<file path="src/rtl/seq_stage_controller_if.sv">
// Bundle between the SEQ stage sequencer (master) and the SEQ datapath (slave).
// Optional SEQ_PERF_COUNTERS_EN adds cycle_count / instr_count.
interface seq_stage_controller_if;
  logic        start;
  logic [3:0]  icode;
  logic        instruct_error;
  logic        imem_error;
  logic        dmem_error;
  logic        mem_ready;
  logic        cnd;
  logic [63:0] valC;
  logic [63:0] valP;
  logic [63:0] valM;
  logic [63:0] pc;
  logic        fetch_en;
  logic        decode_en;
  logic        execute_en;
  logic        memory_en;
  logic        writeback_en;
  logic [2:0]  stat;
  logic        halted;
  logic        retire;
`ifdef SEQ_PERF_COUNTERS_EN
  logic [63:0] cycle_count;
  logic [63:0] instr_count;
`endif

  modport master (
    input  start, icode, instruct_error, imem_error, dmem_error, mem_ready,
           cnd, valC, valP, valM,
    output pc, fetch_en, decode_en, execute_en, memory_en, writeback_en,
           stat, halted, retire
`ifdef SEQ_PERF_COUNTERS_EN
    , output cycle_count, instr_count
`endif
  );

  modport slave (
    output start, icode, instruct_error, imem_error, dmem_error, mem_ready,
           cnd, valC, valP, valM,
    input  pc, fetch_en, decode_en, execute_en, memory_en, writeback_en,
           stat, halted, retire
`ifdef SEQ_PERF_COUNTERS_EN
    , input cycle_count, instr_count
`endif
  );
endinterface

</file>
<file path="src/rtl/seq_stage_controller.sv">
// Y86-64 SEQ multi-cycle sequencer: owns PC, steps stages, tracks stat.
// Define SEQ_PERF_COUNTERS_EN to add saturating cycle/instruction counters.
module seq_stage_controller #(
  parameter logic [63:0] RESET_PC     = 64'h0,
  parameter int unsigned MEM_WAIT_MAX = 15
) (
  input logic                    clk,
  input logic                    reset,
  seq_stage_controller_if.master bus
);
  localparam int unsigned WAIT_W = (MEM_WAIT_MAX < 1) ? 1 : $clog2(MEM_WAIT_MAX + 1);
  localparam logic [WAIT_W-1:0] WAIT_LIMIT = WAIT_W'(MEM_WAIT_MAX);

  localparam logic [2:0] STAT_AOK = 3'd1;
  localparam logic [2:0] STAT_HLT = 3'd2;
  localparam logic [2:0] STAT_ADR = 3'd3;
  localparam logic [2:0] STAT_INS = 3'd4;

  typedef enum logic [2:0] {
    S_IDLE,
    S_FETCH,
    S_DECODE,
    S_EXECUTE,
    S_MEMORY,
    S_WRITEBACK,
    S_PCUPDATE,
    S_HALT
  } state_t;

  state_t            state;
  state_t            state_nxt;
  logic [3:0]        icode_q;
  logic [63:0]       valm_q;
  logic [WAIT_W-1:0] wait_cnt;
  logic [2:0]        stat_nxt;
  logic [63:0]       pc_nxt;
  logic              mem_icode;

  always_comb begin
    mem_icode = icode_q inside {4'h4, 4'h5, 4'h8, 4'h9, 4'hA, 4'hB};
  end

  always_comb begin
    state_nxt = state;
    stat_nxt  = bus.stat;
    pc_nxt    = bus.pc;
    unique case (state)
      S_IDLE:      if (bus.start) state_nxt = S_FETCH;
      S_FETCH: begin
        if (bus.imem_error) begin
          stat_nxt  = STAT_ADR;
          state_nxt = S_HALT;
        end else if (bus.instruct_error) begin
          stat_nxt  = STAT_INS;
          state_nxt = S_HALT;
        end else begin
          state_nxt = S_DECODE;
        end
      end
      S_DECODE:    state_nxt = S_EXECUTE;
      S_EXECUTE:   state_nxt = S_MEMORY;
      // dmem_error outranks mem_ready; timeout only once the full budget is spent
      S_MEMORY: begin
        if (bus.dmem_error) begin
          stat_nxt  = STAT_ADR;
          state_nxt = S_HALT;
        end else if (!mem_icode || bus.mem_ready) begin
          state_nxt = S_WRITEBACK;
        end else if (wait_cnt == WAIT_LIMIT) begin
          stat_nxt  = STAT_ADR;
          state_nxt = S_HALT;
        end
      end
      S_WRITEBACK: state_nxt = S_PCUPDATE;
      S_PCUPDATE: begin
        if (icode_q == 4'h8 || (icode_q == 4'h7 && bus.cnd)) pc_nxt = bus.valC;
        else if (icode_q == 4'h9)                             pc_nxt = valm_q;
        else                                                  pc_nxt = bus.valP;
        if (icode_q == 4'h0) begin
          stat_nxt  = STAT_HLT;
          state_nxt = S_HALT;
        end else begin
          state_nxt = S_FETCH;
        end
      end
      S_HALT:      state_nxt = S_HALT;
      default:     state_nxt = S_IDLE;
    endcase
  end

  always_ff @(posedge clk) begin
    if (reset) begin
      state            <= S_IDLE;
      bus.pc           <= RESET_PC;
      bus.stat         <= STAT_AOK;
      bus.fetch_en     <= 1'b0;
      bus.decode_en    <= 1'b0;
      bus.execute_en   <= 1'b0;
      bus.memory_en    <= 1'b0;
      bus.writeback_en <= 1'b0;
      bus.halted       <= 1'b0;
      bus.retire       <= 1'b0;
      icode_q          <= '0;
      valm_q           <= '0;
      wait_cnt         <= '0;
`ifdef SEQ_PERF_COUNTERS_EN
      bus.cycle_count  <= '0;
      bus.instr_count  <= '0;
`endif
    end else begin
      state            <= state_nxt;
      bus.pc           <= pc_nxt;
      bus.stat         <= stat_nxt;
      // outputs registered from the next state so they line up with state
      bus.fetch_en     <= (state_nxt == S_FETCH);
      bus.decode_en    <= (state_nxt == S_DECODE);
      bus.execute_en   <= (state_nxt == S_EXECUTE);
      bus.memory_en    <= (state_nxt == S_MEMORY);
      bus.writeback_en <= (state_nxt == S_WRITEBACK);
      bus.halted       <= (state_nxt == S_HALT);
      bus.retire       <= (state_nxt == S_PCUPDATE);
      if (state == S_FETCH) icode_q <= bus.icode;
      if (state == S_MEMORY && bus.mem_ready) valm_q <= bus.valM;
      if (state != S_MEMORY)  wait_cnt <= '0;
      else if (!bus.mem_ready) wait_cnt <= wait_cnt + 1'b1;
`ifdef SEQ_PERF_COUNTERS_EN
      if (state != S_IDLE && state != S_HALT && bus.cycle_count != '1)
        bus.cycle_count <= bus.cycle_count + 64'd1;
      if (bus.retire && bus.instr_count != '1)
        bus.instr_count <= bus.instr_count + 64'd1;
`endif
    end
  end
endmodule

</file>
<file path="src/flat_wrapper.sv">
// flat-port wrapper written by rule: the top's interface ports become plain ports
module seq_stage_controller_flat 
#(
  parameter logic [63:0] RESET_PC     = 64'h0,
  parameter int unsigned MEM_WAIT_MAX = 15
)
  (clk, reset, bus_start, bus_icode, bus_instruct_error, bus_imem_error, bus_dmem_error, bus_mem_ready, bus_cnd, bus_valC, bus_valP, bus_valM, bus_pc, bus_fetch_en, bus_decode_en, bus_execute_en, bus_memory_en, bus_writeback_en, bus_stat, bus_halted, bus_retire);
  seq_stage_controller_if bus_i ();
  input logic clk;
  input logic reset;
  input wire logic [$bits(bus_i.start)-1:0] bus_start;
  input wire logic [$bits(bus_i.icode)-1:0] bus_icode;
  input wire logic [$bits(bus_i.instruct_error)-1:0] bus_instruct_error;
  input wire logic [$bits(bus_i.imem_error)-1:0] bus_imem_error;
  input wire logic [$bits(bus_i.dmem_error)-1:0] bus_dmem_error;
  input wire logic [$bits(bus_i.mem_ready)-1:0] bus_mem_ready;
  input wire logic [$bits(bus_i.cnd)-1:0] bus_cnd;
  input wire logic [$bits(bus_i.valC)-1:0] bus_valC;
  input wire logic [$bits(bus_i.valP)-1:0] bus_valP;
  input wire logic [$bits(bus_i.valM)-1:0] bus_valM;
  output wire logic [$bits(bus_i.pc)-1:0] bus_pc;
  output wire logic [$bits(bus_i.fetch_en)-1:0] bus_fetch_en;
  output wire logic [$bits(bus_i.decode_en)-1:0] bus_decode_en;
  output wire logic [$bits(bus_i.execute_en)-1:0] bus_execute_en;
  output wire logic [$bits(bus_i.memory_en)-1:0] bus_memory_en;
  output wire logic [$bits(bus_i.writeback_en)-1:0] bus_writeback_en;
  output wire logic [$bits(bus_i.stat)-1:0] bus_stat;
  output wire logic [$bits(bus_i.halted)-1:0] bus_halted;
  output wire logic [$bits(bus_i.retire)-1:0] bus_retire;
  assign bus_i.start = bus_start;
  assign bus_i.icode = bus_icode;
  assign bus_i.instruct_error = bus_instruct_error;
  assign bus_i.imem_error = bus_imem_error;
  assign bus_i.dmem_error = bus_dmem_error;
  assign bus_i.mem_ready = bus_mem_ready;
  assign bus_i.cnd = bus_cnd;
  assign bus_i.valC = bus_valC;
  assign bus_i.valP = bus_valP;
  assign bus_i.valM = bus_valM;
  assign bus_pc = bus_i.pc;
  assign bus_fetch_en = bus_i.fetch_en;
  assign bus_decode_en = bus_i.decode_en;
  assign bus_execute_en = bus_i.execute_en;
  assign bus_memory_en = bus_i.memory_en;
  assign bus_writeback_en = bus_i.writeback_en;
  assign bus_stat = bus_i.stat;
  assign bus_halted = bus_i.halted;
  assign bus_retire = bus_i.retire;
  seq_stage_controller #(.RESET_PC(RESET_PC), .MEM_WAIT_MAX(MEM_WAIT_MAX)) u_core (.clk(clk), .reset(reset), .bus(bus_i));
endmodule
</file>
<file path="config.mk">
export PLATFORM = asap7
export DESIGN_NAME = seq_stage_controller_flat
export DESIGN_NICKNAME = d
export VERILOG_FILES = /design/src/rtl/seq_stage_controller_if.sv /design/src/rtl/seq_stage_controller.sv /design/src/flat_wrapper.sv
export SDC_FILE = /design/constraint.sdc
export NUM_CORES = 1
export LEC_CHECK = 0
export CAP_MARGIN = 30
export CORE_AREA = 1 1 17.3 17.5
export CORNER = WC
export CTS_CLUSTER_DIAMETER = 25
export DETAILED_ROUTE_END_ITERATION = 12
export DIE_AREA = 0 0 18.3 18.5
export DONT_BUFFER_PORTS = 1
export PLACE_DENSITY = 0.7
export SLEW_MARGIN = 30
export SYNTH_ARGS = -nofsm -noshare
export SYNTH_HDL_FRONTEND = slang
export SYNTH_SLANG_ARGS = --single-unit
</file>
<file path="constraint.sdc">
# times in ps, capacitances in fF
create_clock -name clk -period 580 [get_ports clk]
set_input_delay 116 -clock clk [delete_from_list [all_inputs] [get_ports clk]]
set_output_delay 116 -clock clk [all_outputs]
set_load 1 [all_outputs]
</file>
Word level (Yosys, flattened, before mapping)

Index checks and enable logic that the tools add are counted.

Bits in read-only memories: 0
RAM bits: 0
Output and inout bits: 74
Logic and storage cells: 69
Memories: 0
Latch bits: 0
Input port bits: 204
Register bits: 149

$lt $le $gt $ge: 0
Add/sub/neg operators: 1
Shifts and indexed selects: 0
Bitwise gates (word level): 0
Reduce and logical (&&, ||, !) cells: 11
Divide/modulo/power cells: 0
Eq/ne operators: 27
Mux-type cells: 17
Multipliers: 0

Operator list:

| kind                | number |
|---|---|
| $mux 64             | 2 |
| $mux 3              | 13 |
| $eq 3x3->1 const B  | 8 |
| $pmux 3 s8          | 1 |
| $eq 4x4->1 const B  | 5 |
| $eq 3x2->1 const B  | 4 |
| $eq 4x3->1 const B  | 3 |
| $ne 3x3->1 const B  | 3 |
| $pmux 3 s3          | 1 |
| $eq 3x1->1 const B  | 2 |
| $reduce_bool 6->1   | 1 |
| $reduce_and 5->1    | 1 |
| $add 4x1->4 const B | 1 |
| $logic_not 4->1     | 1 |
| $logic_not 3->1     | 1 |
| $ne 3x2->1 const B  | 1 |
| $reduce_bool 3->1   | 1 |
| $logic_and 1x1->1   | 2 |
| $logic_or 1x1->1    | 2 |
| $ne 2x1->1 const B  | 1 |
| $reduce_or 2->1     | 1 |
| $logic_not 1->1     | 1 |

Longest topological paths before layout

Word-level depth: 8
Mapped depth: 8
Gate-level depth less buffers: 5

Least setup slack after synthesis

OpenSTA, ideal clock, no wires.

Path kind: register -> register
From: reg u_core.icode_q[2]
To: reg u_core.bus.pc[43] (netlist name)
Setup slack: 158.7 ps
Required time: 552.7 ps
Arrival time: 394.0 ps
Path buffers: 3
Cell stages (with the launch flop): 9
Clock period less this slack: 421.3 ps
Setup time: 27.3 ps
Cells stage by stage: DFFHQNx1 INVx1 OR4x1 BUFx2 BUFx2 NOR2x1 OR3x1 AO32x1 BUFx3

Word-level cells in the longest chain between the ends: 4
Elaborated cells on any way between the ends: 7
Classes of those cells: eq/ne (3); mux (2); reduce/logical (2)

RTL lines:

| element                | RTL line                    | text |
|---|---|---|
| from (decl)            | seq_stage_controller.sv:32  | `logic [3:0] icode_q;` |
| from (signal assigned) | seq_stage_controller.sv:122 | `if (state == S_FETCH) icode_q <= bus.icode;` |
| $eq 4x3->1             | seq_stage_controller.sv:76  | `if (icode_q == 4'h8 \|\| (icode_q == 4'h7 && bus.cnd)) pc_nxt = bus.valC;` |
| $logic_and 1x1->1      | seq_stage_controller.sv:76  |  |
| $logic_or 1x1->1       | seq_stage_controller.sv:76  |  |
| $mux 64 (*)            | seq_stage_controller.sv:76  |  |

Mark *: on every way between the ends. The rest lies on a longest branch, timed or not.
A chain may end at the register's enable or synchronous reset.

Final worst setup path

From: reg u_core.icode_q[2]
To: reg u_core.bus.pc[40] (netlist name)

Word-level cells in the longest chain between the ends: 4
Elaborated cells on any way between the ends: 7
Classes of those cells: eq/ne (3); mux (2); reduce/logical (2)

RTL lines:

| element           | RTL line |
|---|---|
| $eq 4x3->1        | seq_stage_controller.sv:76 |
| $logic_and 1x1->1 | seq_stage_controller.sv:76 |
| $logic_or 1x1->1  | seq_stage_controller.sv:76 |
| $mux 64 (*)       | seq_stage_controller.sv:76 |

Marks and branches as above.

==> summary.txt <==
Wire length per cell = 2.681 µm
Row Count = 60
Sequential area share after synthesis = 37.94%
Max Cap Viol = 0
Worst EP required = 693 ps
Synthesized area = 114.5 µm²
Synthesized flop and latch total = 149
Share of layout cells above drive strength 1 = 25.61%
Syn-to-layout area delta = -4.201%
Cells on worst reg2reg path = 6
Worst Hold Launch = reset
Antenna cells = 0
PD cells = 5894 nW/µm²
Post-synthesis compound-gate area fraction = 20.99%
Worst-Margin Slew = 205.5 ps
Num CTS Buffers = 17
Element type at the critical path start = flop
GP Congestion = 0.5696
Worst Hold Class = input port to flop
Outcome = completed
M2 wire length = 906 µm
Full die area = 338.6 µm²
DRT antenna net count = 0
Initial Utilization = 43.49%
Worst Path Max Fanout = 34
Reg2reg start = u_core.icode_q[2]
RSZ-0062 raised after global routing = no
All-Layer GR Usage = 8.686%
Final period utilization = 80.28%
Overall routed net length = 2520 µm
Drt drc = 0
Initial drt markers = 229
HPWL after DPL = 1813 µm
Achievable frequency = 2148 MHz
Synth Area per Inst = 0.1178 µm²
Largest family of logic cells by synthesized area = simple AND/OR/NAND/NOR gates
Biggest area consumer among synthesized cells = DFFHQNx1
Xor/xnor share of the synthesized area = 0.2801%
Count leader, synth = BUFx2
Routed wl M3 = 999 µm
Fin util = 41.67%
Worst hold stages = 2
Fraction of the mapped netlist area in simple logic gates = 23.55%
Final hold viol count = 0
NumNets Final = 1011
Total power = 646.7 µW
Vias in the first global route = 6550
Clock buffer depth = 2
CTS tree = done
Setup_tns = 0 ps
Asr flop ratio synth = 0%
Slew margin rel. = 35.79%
Core Area = 263.3 µm²
Global route overflow = 0
# port buffers = 0
Skew-Pair Late Insertion Delay = 123 ps
Drt first pass iters = 4
Die X-Extent = 18.30 µm
Post-synth top area share = 37.94%
Top post-synthesis cells by area = DFFHQNx1 38%, BUFx2 11%, OA211x2 7.6%, AO32x1 6.5%, NAND2x1 5.6%
Stages on worst setup path = 6
Io pins = 278
CP endpoint kind = flop
Root Buffer = BUFx4
M4 wire len = 300 µm
Slew Limit Fails = 0
H-tree depth = 4
Peak VDD IR = 1.681 mV
Number of setup violations in the final report = 0
CP max stage delay = 99 ps
Top delay family on crit path = simple AND/OR/NAND/NOR gates
Clock Skews = 8.690 ps
Critical path type = flop to flop
WP data arrival = 579 ps
WP buf/inv = 2
Primary FF master, synth = DFFHQNx1
Clock sinks = 149
DP Area = 103.9 µm²
Clock Pin Slew Worst Setup and Hold Paths = 24 ps
Fillers = 1283
Pin count of the biggest net entering global routing = 73
Vias per cell = 7.786
CP max-delay cell = DFFHQNx1
CP Cell Sequence = INVx1 > OR4x1 > BUFx3 > AND2x2 > OR3x1 > AO32x1
Pleak = 1.329 µW
Adder-cell share of the synthesized area = 0%
First-pass GRT wire length = 3728 µm
Chip Height = 18.50 µm
Ys Warns = 1
Fin crit period = 465.6 ps
Vias = 7319
Cells after Synth = 972
Mapped Nets = 1176
Crit path launch = u_core.icode_q[2]
Synth cell types = 27
Commonest cells in the netlist = 169 x BUFx2, 149 x DFFHQNx1, 87 x INVx1
Cell area after layout = 109.7 µm²
cells by family after synthesis:
family | count (synthesis)
AND/OR/NAND/NOR | 306
buffers and inverters | 293
flip-flops | 149
XOR/XNOR | 2
AO/OA/AOI/OAI | 222
registers in the layout, indices dropped and copies added, names as in the netlist:
name and cells:
u_core.bus.pc 64, u_core.bus.memory_en 1, u_core.bus.fetch_en 1, u_core.icode_q 4, u_core.bus.execute_en 1, u_core.bus.stat 3, u_core.bus.decode_en 1, u_core.state 3
u_core.bus.writeback_en 1, u_core.wait_cnt 4, u_core.bus.halted 1, u_core.bus.retire 1, u_core.valm_q 64
power breakdown:
| part | leakage [µW] | internal (µW) | switching [µW] | total, µW |
|---|---|---|---|---|
| sequential | 0.383 | 275 | 15.8 | 291 |
| combinational | 0.847 | 66.9 | 67.0 | 135 |
| clock | 0.0997 | 124 | 96.8 | 221 |
| total | 1.33 | 466 | 180 | 647 |
cell type report:
cell class                      instances  area (µm²)  share of cell area, %
Multi-Input combinational cell        530       51.34                  46.79
Sequential cell                       149       43.45                  39.60
Clock buffer                           23       4.287                  3.907
Inverter                               87       3.820                  3.482
Tap cell                              120       3.499                  3.189
Timing Repair Buffer                   22       2.537                  2.312
Clock inverter                          9      0.7873                 0.7176
cell usage in the layout, fill, tap and decap left out, types with 9 or more instances in the layout:
cell type | netlist | final
BUFx10 | 0 | 19
AND3x1 | 9 | 9
INVx1 | 87 | 86
OR3x1 | 69 | 69
DFFHQNx1 | 149 | 149
AO21x1 | 68 | 68
NOR2x1 | 72 | 72
NAND2x1 | 73 | 73
AO32x1 | 64 | 64
OA211x2 | 75 | 75
AND2x2 | 71 | 71
path summary, 6_finish.rpt:
path	endpoint	slack [ps]
worst min register to register	u_core.bus.stat[1]	87
worst max register to register	u_core.bus.pc[40]	114
worst max-delay path	u_core.bus.pc[40]	114
worst min-delay path	u_core.bus.stat[2]	8
metrics by stage:
stage                     hold WS, ps  setup WS, ps  cells
after floorplan                 82.47         158.7    972
after global placement          85.22         125.0    903
after detailed placement        86.85         120.3    903
after CTS                       2.122         114.8    937
after global routing            2.003         92.58    940
final                           8.207         114.4    940
worst reg2reg max path: stages (launching register included):
cell and delay (ps):
DFFHQNx1 99, INVx1 32, OR4x1 79, BUFx3 77, AND2x2 78, OR3x1 44
AO32x1 47
timing repair:
item	CTS	global route
endpoints found under the setup margin	0	0
setup buffers	0	0
hold endpoints to repair	5	1
hold buffers	2	1
resized for setup	0	0
per-layer routing:
| metal | GRT usage, % | vias up | share of wire [%] |
|---|---|---|---|
| M1 | - | 2832 | - |
| M2 | 18.76 | 3721 | 36 |
| M3 | 14.20 | 552 | 40 |
| M4 | 4.300 | 214 | 12 |
| M5 | 6.324 | 0 | 12 |
| M6 | 0 | 0 | 0 |
| M7 | 0 | - | 0 |
Note: power is estimated with default switching activity, not from simulation.
